## src/rtl/axi4_rd_burst_fsm.sv

```systemverilog
// AXI4 read-burst controller: accepts one AR at a time and streams arlen+1 beats
// from one of N_CH show-ahead output FIFOs, or an error burst without touching any FIFO.
module axi4_rd_burst_fsm #(
    parameter int unsigned ID_W     = 4,
    parameter int unsigned ADDR_W   = 32,
    parameter int unsigned N_CH     = 4,
    parameter int unsigned SEL_MODE = 0,
    parameter int unsigned SEL_LSB  = 12,
    parameter logic [2:0]  SIZE     = 3'd2,
    localparam int unsigned CH_W    = (N_CH > 1) ? $clog2(N_CH) : 1
) (
    input  logic              clk,
    input  logic              reset,
    input  logic [ID_W-1:0]   s_arid,
    input  logic [ADDR_W-1:0] s_araddr,
    input  logic [7:0]        s_arlen,
    input  logic [2:0]        s_arsize,
    input  logic [1:0]        s_arburst,
    input  logic              s_arvalid,
    output logic              s_arready,
    output logic [ID_W-1:0]   s_rid,
    output logic [1:0]        s_rresp,
    output logic              s_rlast,
    output logic              s_rvalid,
    input  logic              s_rready,
    input  logic [N_CH-1:0]   fifo_empty,
    output logic              fifo_pop,
    output logic [CH_W-1:0]   fifo_pop_sel,
    output logic              busy,
    output logic [15:0]       burst_cnt
);

    localparam int unsigned N_PAD = 1 << CH_W;

    localparam logic [1:0] IDLE = 2'd0;
    localparam logic [1:0] DATA = 2'd1;
    localparam logic [1:0] ERR  = 2'd2;

    localparam logic [1:0] RESP_OKAY   = 2'b00;
    localparam logic [1:0] RESP_SLVERR = 2'b10;
    localparam logic [1:0] RESP_DECERR = 2'b11;
    localparam logic [1:0] BURST_INCR  = 2'b01;

    logic [1:0]       state;
    logic [1:0]       state_nxt;
    logic [ID_W-1:0]  rid_q;
    logic [7:0]       beats_left;
    logic [CH_W-1:0]  sel_q;
    logic [1:0]       resp_q;
    logic [15:0]      cnt_q;

    logic [CH_W-1:0]  ch_c;
    logic [1:0]       resp_c;
    logic [N_PAD-1:0] empty_pad;
    logic             ar_fire;
    logic             r_fire;
    logic             unused_ok;

    // Channel decode from either the address field or the low ID bits
    generate
        if (SEL_MODE == 1) begin : g_sel_id
            assign ch_c = s_arid[CH_W-1:0];
        end else begin : g_sel_addr
            assign ch_c = s_araddr[SEL_LSB +: CH_W];
        end
    endgenerate

    assign unused_ok = ^s_araddr;

    // Decode error wins over slave error
    always_comb begin
        resp_c = RESP_OKAY;
        if (32'(ch_c) >= N_CH) begin
            resp_c = RESP_DECERR;
        end else if ((s_arburst != BURST_INCR) || (s_arsize != SIZE)) begin
            resp_c = RESP_SLVERR;
        end
    end

    // Unimplemented channel indices read as empty; only reachable in ERR, where they are ignored
    always_comb begin
        empty_pad             = '1;
        empty_pad[N_CH-1:0]   = fifo_empty;
    end

    always_ff @(posedge clk) begin
        if (reset) begin
            state <= IDLE;
        end else begin
            state <= state_nxt;
        end
    end

    always_comb begin
        state_nxt = state;
        s_arready = 1'b0;
        s_rvalid  = 1'b0;
        s_rlast   = 1'b0;
        fifo_pop  = 1'b0;
        case (state)
            IDLE: begin
                s_arready = 1'b1;
                if (s_arvalid) begin
                    state_nxt = (resp_c == RESP_OKAY) ? DATA : ERR;
                end
            end
            DATA: begin
                s_rvalid = ~empty_pad[sel_q];
                s_rlast  = (beats_left == 8'd0);
                fifo_pop = s_rvalid & s_rready;
                if (s_rvalid && s_rready && s_rlast) begin
                    state_nxt = IDLE;
                end
            end
            ERR: begin
                s_rvalid = 1'b1;
                s_rlast  = (beats_left == 8'd0);
                if (s_rready && s_rlast) begin
                    state_nxt = IDLE;
                end
            end
            default: begin
                state_nxt = IDLE;
            end
        endcase
        // Handshakes are blocked for the whole time reset is held
        if (reset) begin
            s_arready = 1'b0;
            s_rvalid  = 1'b0;
            s_rlast   = 1'b0;
            fifo_pop  = 1'b0;
        end
    end

    assign ar_fire = s_arvalid & s_arready;
    assign r_fire  = s_rvalid & s_rready;

    always_ff @(posedge clk) begin
        if (reset) begin
            rid_q      <= '0;
            beats_left <= 8'd0;
            sel_q      <= '0;
            resp_q     <= RESP_OKAY;
            cnt_q      <= 16'd0;
        end else if (ar_fire) begin
            rid_q      <= s_arid;
            beats_left <= s_arlen;
            sel_q      <= ch_c;
            resp_q     <= resp_c;
        end else if (r_fire) begin
            if (s_rlast) begin
                cnt_q <= cnt_q + 16'd1;
            end else begin
                beats_left <= beats_left - 8'd1;
            end
        end
    end

    assign s_rid        = rid_q;
    assign s_rresp      = resp_q;
    assign fifo_pop_sel = sel_q;
    assign busy         = (state != IDLE);
    assign burst_cnt    = cnt_q;

endmodule

```

## config.mk

```make
export PLATFORM = ihp-sg13g2
export DESIGN_NAME = axi4_rd_burst_fsm
export DESIGN_NICKNAME = d
export VERILOG_FILES = /design/src/rtl/axi4_rd_burst_fsm.sv
export SDC_FILE = /design/constraint.sdc
export NUM_CORES = 1
export LEC_CHECK = 0
export BUFFER_PORTS_ARGS = -buffer_cell sg13g2_buf_2
export CORE_UTILIZATION = 50
export CTS_CLUSTER_DIAMETER = 120
export DETAILED_ROUTE_END_ITERATION = 6
export GPL_TIMING_DRIVEN = 0
export PLACE_DENSITY_LB_ADDON = 0.25
export SYNTH_ARGS = -nofsm -noshare
export SYNTH_HDL_FRONTEND = slang
export SYNTH_SLANG_ARGS = --single-unit
```

## constraint.sdc

```tcl
create_clock -name clk -period 2.3 [get_ports clk]
set_clock_uncertainty 0.1 [all_clocks]
set_input_delay 0.23 -clock clk [delete_from_list [all_inputs] [get_ports clk]]
set_output_delay 0.23 -clock clk [all_outputs]
set_load 0.01 [all_outputs]
```

==> results.cfg, run 1 <==
[global_routing]
grt_use_total_pct = 7.45
grt_max_degree = 9
grt_pass1_vias = 2010
antenna_found_initial = 0
grt.overflow.total = 0
grt_pass1_wl_um = 12100

[layout]
fill_cells = 401
fin_util_pct = 65.7
ff_latch_area_um2 = 1620
finalInstanceArea_um2 = 4690
fin_nets = 413
multiInputGateArea_um2 = 1910
drive_gt1_share_pct = 20.2
syn_to_final_growth_pct = 26.0
antenna_cells = 0

[place]
place.gp.congestion = 0.524
io_buffers = 53
placed_cell_area_um2 = 4520
dpl.hpwl_um = 6120

[clocking]
path_clk_slew_ns = 0.04
htreeDepth = 3
postCtsSetupBuffers = 0
root_buffer = buf_4
cts_resized = 0
postCtsHoldBufs = 0
cts_max_path_buffers = 2
cts_tree = done
clk_latency_ns = 0.22
cts_buffers = 9
cts_sinks = 33

[worst_setup_path]
worst_path_max_delay_cell = nor3_1
crit_type = reg -> out
path_max_fanout = 8
cp.arrival_ns = 1.64
crit_top_cell = buf_1
critPathLaunchType = register
crit_family = buffers and inverters
endpoint_kind = output pin
required_ns = 1.97
max_stage_delay_ns = 0.25
worstPathCellList = mux2_2, nor3_1, nor3_2, buf_1, buf_8, buf_1, nor2_1, buf_2
critPathBufInv = 4

[yosys]
synth_area_per_cell_um2 = 15.0
ys_types = 32
syn_inst = 248
ys_seq_area_share_pct = 43.4
synthMuxAreaShare_pct = 11.4
ys_seq_elements = 33
synth_compound_area_share_pct = 6.23
synth_comb_area_leader = simple AND/OR/NAND/NOR gates
synthXorXnorAreaFrac_pct = 0.390
synth_area_um2 = 3720
synth_warnings = 1
synth-simple-area-share_pct = 33.2

[die]
die_w_um = 121
die_area_um2 = 14700
die_h_um = 121
core_area_um2 = 7150
start_util_pct = 52.1
ioPinCount = 86
fp-row-count = 22
taps = 0

[pwr]
p_leak_nw = 169
vdd_drop_max_uv = 2480
power_density_nw_per_um2 = 299

[routing]
drt-pass1-iter-count = 4
wl_um = 7790
drc = 0
vias = 1977
drt_iter0_drc = 121
antenna_left = 0
wl_per_cell_um = 21.6
viasPerCell = 5.48

[timing]
max_slew_margin_pct = 83.9
fin_crit_sh_pct = 85.7
drv_slew = 0
fmax_ghz = 0.507
rsz0062_at_grt = no
drv_fanout = 0
period_minus_slack_ns = 1.97
hold_viol = 0
worst_pin_slew_ns = 0.403
tns_ns = 0
timing.final.setup_violations = 0

[job]
maxCapViolCount = 0

[status]
outcome = complete, no violations

[min_path]
hold_class = in -> reg
[metrics by stage]
step	std cells	hold slack [ns]	worst slack (ns)	power (mW)
after floorplan	280	0.170	0.890	1.03
after global placement	333	0.183	0.733	1.09
after detailed placement	345	0.190	0.505	1.11
after CTS	361	0.0702	0.333	1.41
final	361	0.0800	0.329	1.40
after global routing	361	0.0620	0.164	1.46
[worst register-to-register path, stage delays in order, from the launching register on]
cell and delay, ns:
dfrbpq_1 0.22, mux2_2 0.20, nor3_1 0.25, nor3_2 0.12, buf_1 0.18, buf_8 0.12, buf_1 0.15, nor3_1 0.16
mux2_1 0.20
[final timing paths]
| kind | from | to | slack [ns] | depth (start not counted) |
|---|---|---|---|---|
| worst max-delay path | fifo_pop_sel[1]$_SDFFE_PP0P_ | s_rvalid | 0.33 | 8 |
| worst min-delay path | s_araddr[13] | fifo_pop_sel[1]$_SDFFE_PP0P_ | 0.08 | 3 |
| worst max register to register | fifo_pop_sel[1]$_SDFFE_PP0P_ | burst_cnt[4]$_SDFFE_PP0P_ | 0.48 | 8 |
| worst min register to register | beats_left[5]$_SDFFE_PP0P_ | beats_left[5]$_SDFFE_PP0P_ | 0.20 | 2 |
[synth_stat cells]
library cell  number  area (µm²)
nand3_1            5        45.4
or2_1              1        9.07
dfrbpq_1          33        1620
buf_1             12        87.1
tiehi              1        7.26
nand2_1           27         196
nand2b_1           1        9.07
or4_2              1        16.3
tielo              1        7.26
nor2_1            35         254
or4_1              1        14.5
nor2_2             1        10.9
o21ai_1           10        90.7
and2_1             4        36.3
nor3_1            24         218
a221oi_1           1        14.5
nand4_1           12         131
xor2_1             1        14.5
or3_2              1        14.5
mux2_1            20         363
nor4_2             1        21.8
nor3_2             2        32.7
a22oi_1            3        32.5
a21o_1             1        12.7
inv_1             12        65.3
buf_2              1        9.07
mux2_2             3        59.9
a21oi_1            9        81.6
and3_1             2        25.4
nor4_1             7        76.2
buf_8              1        23.6
nor2b_1           14         127
[power by group]
group | internal (mW) | switching (mW)
Combinational | 0.111 | 0.150
Clock | 0.152 | 0.146
Sequential | 0.823 | 0.0188
[area by class of cell]
cell class | instances | area share [%]
plain buffers | 14 | 2.55
clock buffers | 9 | 2.78
clock inverters | 7 | 0.812
inverters | 12 | 1.39
multi-input cells | 187 | 40.6
flip-flops and latches | 33 | 34.5
tie cells | 34 | 5.26
repair buffers | 65 | 12.1
[layer usage]
metal   track usage, %  wire length (µm)  vias to the layer above  share of wire, %
Metal5               0                 0                        -                 0
Metal3            11.1              3260                       22                42
Metal1               -                 -                     1069                 -
Metal4               0               119                        0               1.5
Metal2            19.8              4400                      886                57
[sequential cells by signal (all words and copies together), names as in the netlist]
name / count
state: 2
beats_left: 8
s_rid: 4
burst_cnt: 16
s_rresp: 1
fifo_pop_sel: 2
[logic make-up (layout without fill, tap and decap cells)]
group | count (synthesis) | in the layout
AO/OA/AOI/OAI | 24 | 24
XOR/XNOR | 1 | 1
buffers and inverters | 26 | 107
flip-flops | 33 | 33
multiplexers | 23 | 23
other | 2 | 34
AND/OR/NAND/NOR | 139 | 139
[layout by cell type (no fill, tap or decap)]
| cell type | count |
|---|---|
| a21o_1 | 1 |
| a21oi_1 | 9 |
| a221oi_1 | 1 |
| a22oi_1 | 3 |
| and2_1 | 4 |
| and3_1 | 2 |
| buf_1 | 24 |
| buf_2 | 54 |
| buf_4 | 9 |
| buf_8 | 1 |
| dfrbpq_1 | 33 |
| inv_1 | 19 |
| mux2_1 | 20 |
| mux2_2 | 3 |
| nand2_1 | 27 |
| nand2b_1 | 1 |
| nand3_1 | 5 |
| nand4_1 | 12 |
| nor2_1 | 35 |
| nor2_2 | 1 |
| nor2b_1 | 14 |
| nor3_1 | 24 |
| nor3_2 | 2 |
| nor4_1 | 7 |
| nor4_2 | 1 |
| o21ai_1 | 10 |
| or2_1 | 1 |
| or3_2 | 1 |
| or4_1 | 1 |
| or4_2 | 1 |
| tiehi | 33 |
| tielo | 1 |
| xor2_1 | 1 |
No activity file was read; power rests on OpenSTA's default activity.
==> run 2, diff against run 1 <==
--- a/config.mk
+++ b/config.mk
@@ -6,7 +6,7 @@
 export NUM_CORES = 1
 export LEC_CHECK = 0
 export BUFFER_PORTS_ARGS = -buffer_cell sg13g2_buf_2
-export CORE_UTILIZATION = 50
+export CORE_UTILIZATION = 45
 export CTS_CLUSTER_DIAMETER = 120
 export DETAILED_ROUTE_END_ITERATION = 6
 export GPL_TIMING_DRIVEN = 0
==> run 2 against run 1 <==
Net effect: combinational power barely moved; core utilization is 5.9 points lower; worst setup slack barely moved.
==> results.cfg, run 2 (synthesized netlist as in run 1, its figures left out) <==
[global_routing]
grt_pass1_vias = 2035
grt_pass1_wl_um = 12400
grt.overflow.total = 0
antenna_found_initial = 0
grt_max_degree = 9
grt_use_total_pct = 7.03

[routing]
wl_metal2_um = 4070
wl_per_cell_um = 21.3
wl_metal4_um = 262
drc = 0
wl_um = 7680
vias = 1973
drt-pass1-iter-count = 4
drt_iter0_drc = 163
viasPerCell = 5.47
antenna_left = 0
metal3RoutedLength_um = 3350

[worst_setup_path]
startpoint = fifo_pop_sel[1]$_SDFFE_PP0P_
cp.arrival_ns = 1.64
crit_end = s_rvalid
path_max_fanout = 8
timing.rr.start = fifo_pop_sel[1]$_SDFFE_PP0P_
r2r_cells = 8
critPathLaunchType = register
required_ns = 1.97
r2r_setup_slack_ns = 0.50
endpoint_kind = output pin
r2r-end = burst_cnt[9]$_SDFFE_PP0P_
crit_type = reg -> out

[timing]
period_minus_slack_ns = 1.97
worst_pin_slew_ns = 0.355
timing.final.setup_violations = 0
hold_viol = 0
max_slew_margin_pct = 85.8
tns_ns = 0
drv_fanout = 0
fin_crit_sh_pct = 85.7
rsz0062_at_grt = no
fmax_ghz = 0.507
setup_ws_ns = 0.329
drv_slew = 0

[die]
die_w_um = 126
fp-row-count = 23
taps = 0
start_util_pct = 47.5
die_h_um = 126
core_area_um2 = 7850
ioPinCount = 86
die_area_um2 = 15900

[clocking]
cts_max_path_buffers = 2
path_clk_slew_ns = 0.04
cts_resized = 0
cts_buffers = 9
htreeDepth = 3
cts_sinks = 33
cts_tree = done
root_buffer = buf_4
postCtsHoldBufs = 0
clk_latency_ns = 0.22
postCtsSetupBuffers = 0

[place]
placed_cells = 345
dpl.hpwl_um = 6120
io_buffers = 53
placed_cell_area_um2 = 4520
place_ws_ns = 0.486
place.gp.congestion = 0.496

[pwr]
vdd_drop_max_uv = 5080
internal_power_mw = 1.09
p_switching_uw = 315
swShare_pct = 22.5
combPwrFrac_pct = 18.4
clkPwrFrac_pct = 21.4
p_leak_nw = 211
seq_power_share_pct = 60.1
power_density_nw_per_um2 = 299

[layout]
layout_common_cells = buf_2, nor2_1, dfrbpq_1, tiehi, nand2_1
antenna_cells = 0
finalInstanceArea_um2 = 4690
drive_gt1_share_pct = 20.2
largest_register_ff_count = 16
fill_cells = 460
syn_to_final_growth_pct = 26.0
final_common_cell = buf_2
instances_no_fill = 361
fin_nets = 413

[status]
outcome = complete, no violations

[min_path]
hold_class = in -> reg

[job]
maxCapViolCount = 0
-- run 2: area by class of cell --
class	count	area (µm²)	share of cell area (%)
clock inverters	7	38.1	0.812
clock buffers	9	131	2.78
multi-input cells	187	1910	40.6
inverters	12	65.3	1.39
plain buffers	14	120	2.55
tie cells	34	247	5.26
repair buffers	65	568	12.1
flip-flops and latches	33	1620	34.5
-- run 2: worst max-delay path: stages (launching register included) --
cell      delay (ns)
dfrbpq_1        0.22
mux2_2          0.21
nor3_1          0.24
nor3_2          0.11
buf_1           0.18
buf_8           0.12
buf_1           0.14
nor2_1          0.09
buf_2           0.10
-- run 2: worst min-delay path by stage --
stage                                          start                         end  cells after the start
after floorplan           beats_left[7]$_SDFFE_PP0P_  beats_left[7]$_SDFFE_PP0P_                      2
after global placement    beats_left[7]$_SDFFE_PP0P_  beats_left[7]$_SDFFE_PP0P_                      2
after detailed placement       s_rid[0]$_SDFFE_PP0P_       s_rid[0]$_SDFFE_PP0P_                      2
after CTS                                  s_arid[0]       s_rid[0]$_SDFFE_PP0P_                      3
after global routing                       s_arid[0]       s_rid[0]$_SDFFE_PP0P_                      3
final                                      s_arid[0]       s_rid[0]$_SDFFE_PP0P_                      3
-- run 2: power by group through the flow --
stage               logic (mW)  clock network, mW  registers (mW)
global route             0.292              0.339           0.844
CTS                      0.257              0.310           0.843
detailed placement       0.256                  0           0.852
finish                   0.258              0.301           0.842
global placement         0.243                  0           0.851
floorplan                0.177                  0           0.848
-- run 2: stage by stage --
stage / hold slack, ns / utilization [%] / total power [mW]
final: 0.0787 / 59.8 / 1.40
after global routing: 0.0643 / 59.8 / 1.47
after CTS: 0.0694 / 59.8 / 1.41
after detailed placement: 0.191 / 57.7 / 1.11
after global placement: 0.185 / 56.5 / 1.09
after floorplan: 0.170 / - / 1.03
-- run 2: metal layers --
metal   global-route usage, %  vias up  part of all wire [%]
Metal1                      -     1073                     -
Metal3                   10.8       47                    44
Metal2                   18.1      853                    53
Metal4                      0        0                   3.4
Metal5                      0        -                     0
==> run 3, diff against run 2 <==
--- a/config.mk
+++ b/config.mk
@@ -5,11 +5,13 @@
 export SDC_FILE = /design/constraint.sdc
 export NUM_CORES = 1
 export LEC_CHECK = 0
-export BUFFER_PORTS_ARGS = -buffer_cell sg13g2_buf_2
+export BUFFER_PORTS_ARGS = -buffer_cell sg13g2_buf_1
 export CORE_UTILIZATION = 45
+export CTS_BUF_LIST = sg13g2_buf_4
 export CTS_CLUSTER_DIAMETER = 120
 export DETAILED_ROUTE_END_ITERATION = 6
 export GPL_TIMING_DRIVEN = 0
+export MAX_ROUTING_LAYER = Metal4
 export PLACE_DENSITY_LB_ADDON = 0.25
 export SYNTH_ARGS = -nofsm -noshare
 export SYNTH_HDL_FRONTEND = slang
==> run 3 against run 2 <==
Net effect: largest cell class unchanged; core utilization shrank 1.2 points; critical endpoint unchanged; largest power group unchanged; die area is the same; register-to-register slack barely moved; maximum frequency down 0.27%.
==> results.cfg, run 3 (synthesized netlist as in run 1, its figures left out) <==
[clocking]
htreeDepth = 3
cts_resized = 0
postCtsSetupBuffers = 0
cts_max_path_buffers = 2
path_clk_slew_ns = 0.04
cts_tree = done
postCtsHoldBufs = 0
clk_latency_ns = 0.22
cts_sinks = 33
cts_buffers = 9
root_buffer = buf_4

[pwr]
power_density_nw_per_um2 = 303
vdd_drop_max_uv = 1880
p_leak_nw = 215

[timing]
period_minus_slack_ns = 1.98
drv_slew = 0
max_slew_margin_pct = 85.5
hold_viol = 0
fmax_ghz = 0.506
fin_crit_sh_pct = 85.9
drv_fanout = 0
worst_pin_slew_ns = 0.365
tns_ns = 0
timing.final.setup_violations = 0
rsz0062_at_grt = no

[routing]
drt_iter0_drc = 134
drt-pass1-iter-count = 4
wl_per_cell_um = 21.4
antenna_left = 0
vias = 1954
wl_um = 7710
drc = 0
viasPerCell = 5.41

[die]
taps = 0
fp-row-count = 23
die_h_um = 126
core_area_um2 = 7850
ioPinCount = 86
start_util_pct = 47.5
die_area_um2 = 15900
die_w_um = 126

[job]
maxCapViolCount = 0

[global_routing]
grt.busiest_layer = Metal2
antenna_found_initial = 0
use_metal4_pct = 0
grt_max_degree = 9
grt.overflow.total = 0
grtUsagemetal2_pct = 19.0
grt_pass1_vias = 2020
grt_use_total_pct = 10.1
use_metal3_pct = 11.0
grt_pass1_wl_um = 12700

[worst_setup_path]
r2r-end = burst_cnt[9]$_SDFFE_PP0P_
cp.arrival_ns = 1.65
timing.rr.start = fifo_pop_sel[1]$_SDFFE_PP0P_
startpoint = fifo_pop_sel[1]$_SDFFE_PP0P_
path_max_fanout = 8
endpoint_kind = output pin
r2r_cells = 8
critPathLaunchType = register
crit_end = s_rvalid
crit_type = reg -> out
r2r_setup_slack_ns = 0.50
required_ns = 1.97

[layout]
layout_common_cells = buf_1, nor2_1, dfrbpq_1, tiehi, nand2_1
largest_register_ff_count = 16
multiInputGateArea_um2 = 1910
final_common_cell = buf_1
fin_nets = 413
fill_cells = 459
ff_latch_area_um2 = 1620
syn_to_final_growth_pct = 23.4
instances_no_fill = 361
drive_gt1_share_pct = 5.54
antenna_cells = 0

[place]
dpl.hpwl_um = 6070
place.gp.congestion = 0.618
placed_cells = 345
io_buffers = 53

[status]
outcome = complete, no violations

[min_path]
hold_class = in -> reg
-- run 3: cell types whose count changed in the layout (fill, tap and decap cells not counted) --
cell,delta
buf_2,-53
buf_1,+53
-- run 3: area by class of cell --
cell class | instances | area share, %
Multi-Input combinational cell | 187 | 41.5
Sequential cell | 33 | 35.2
Timing Repair Buffer | 65 | 10.3
Tie cell | 34 | 5.37
Clock buffer | 9 | 2.84
Buffer | 14 | 2.61
Inverter | 12 | 1.42
Clock inverter | 7 | 0.829
-- run 3: routing by layer --
metal / wire length, µm / vias to the layer above
Metal5: 0 / -
Metal3: 3320 / 48
Metal4: 329 / 0
Metal1: - / 1076
Metal2: 4070 / 830
-- run 3: metrics by stage --
stage	utilization (%)	total power, mW	hold slack (ns)	instance area (µm²)	setup slack, ns
6_report	58.6	1.39	0.0689	4600	0.324
5_1_grt	58.6	1.47	0.0586	4600	0.128
4_1_cts	58.6	1.41	0.0558	4600	0.276
3_5_place_dp	56.4	1.10	0.189	4430	0.480
3_3_place_gp	55.3	1.09	0.184	4340	0.706
2_1_floorplan	-	1.03	0.170	3960	0.890
-- run 3: worst max-delay path: stages, from the launching register on --
cell      delay, ns
dfrbpq_1       0.22
mux2_2         0.20
nor3_1         0.27
nor3_2         0.10
buf_1          0.18
buf_8          0.12
buf_1          0.14
nor2_1         0.08
buf_1          0.10
-- run 3: worst min-delay path by stage --
stage | from | end | slack (ns) | cells after the start
finish | s_arid[1] | s_rid[1]$_SDFFE_PP0P_ | 0.07 | 3
global route | s_arid[2] | s_rid[2]$_SDFFE_PP0P_ | 0.06 | 3
detailed placement | s_rid[3]$_SDFFE_PP0P_ | s_rid[3]$_SDFFE_PP0P_ | 0.19 | 2
CTS | s_araddr[12] | fifo_pop_sel[0]$_SDFFE_PP0P_ | 0.06 | 3
global placement | beats_left[5]$_SDFFE_PP0P_ | beats_left[5]$_SDFFE_PP0P_ | 0.18 | 2
floorplan | beats_left[7]$_SDFFE_PP0P_ | beats_left[7]$_SDFFE_PP0P_ | 0.17 | 2
-- run 3: power breakdown --
group / internal, mW / total [mW] / switching (mW)
Sequential: 0.823 / 0.843 / 0.0197
Combinational: 0.103 / 0.251 / 0.148
Clock: 0.152 / 0.300 / 0.148
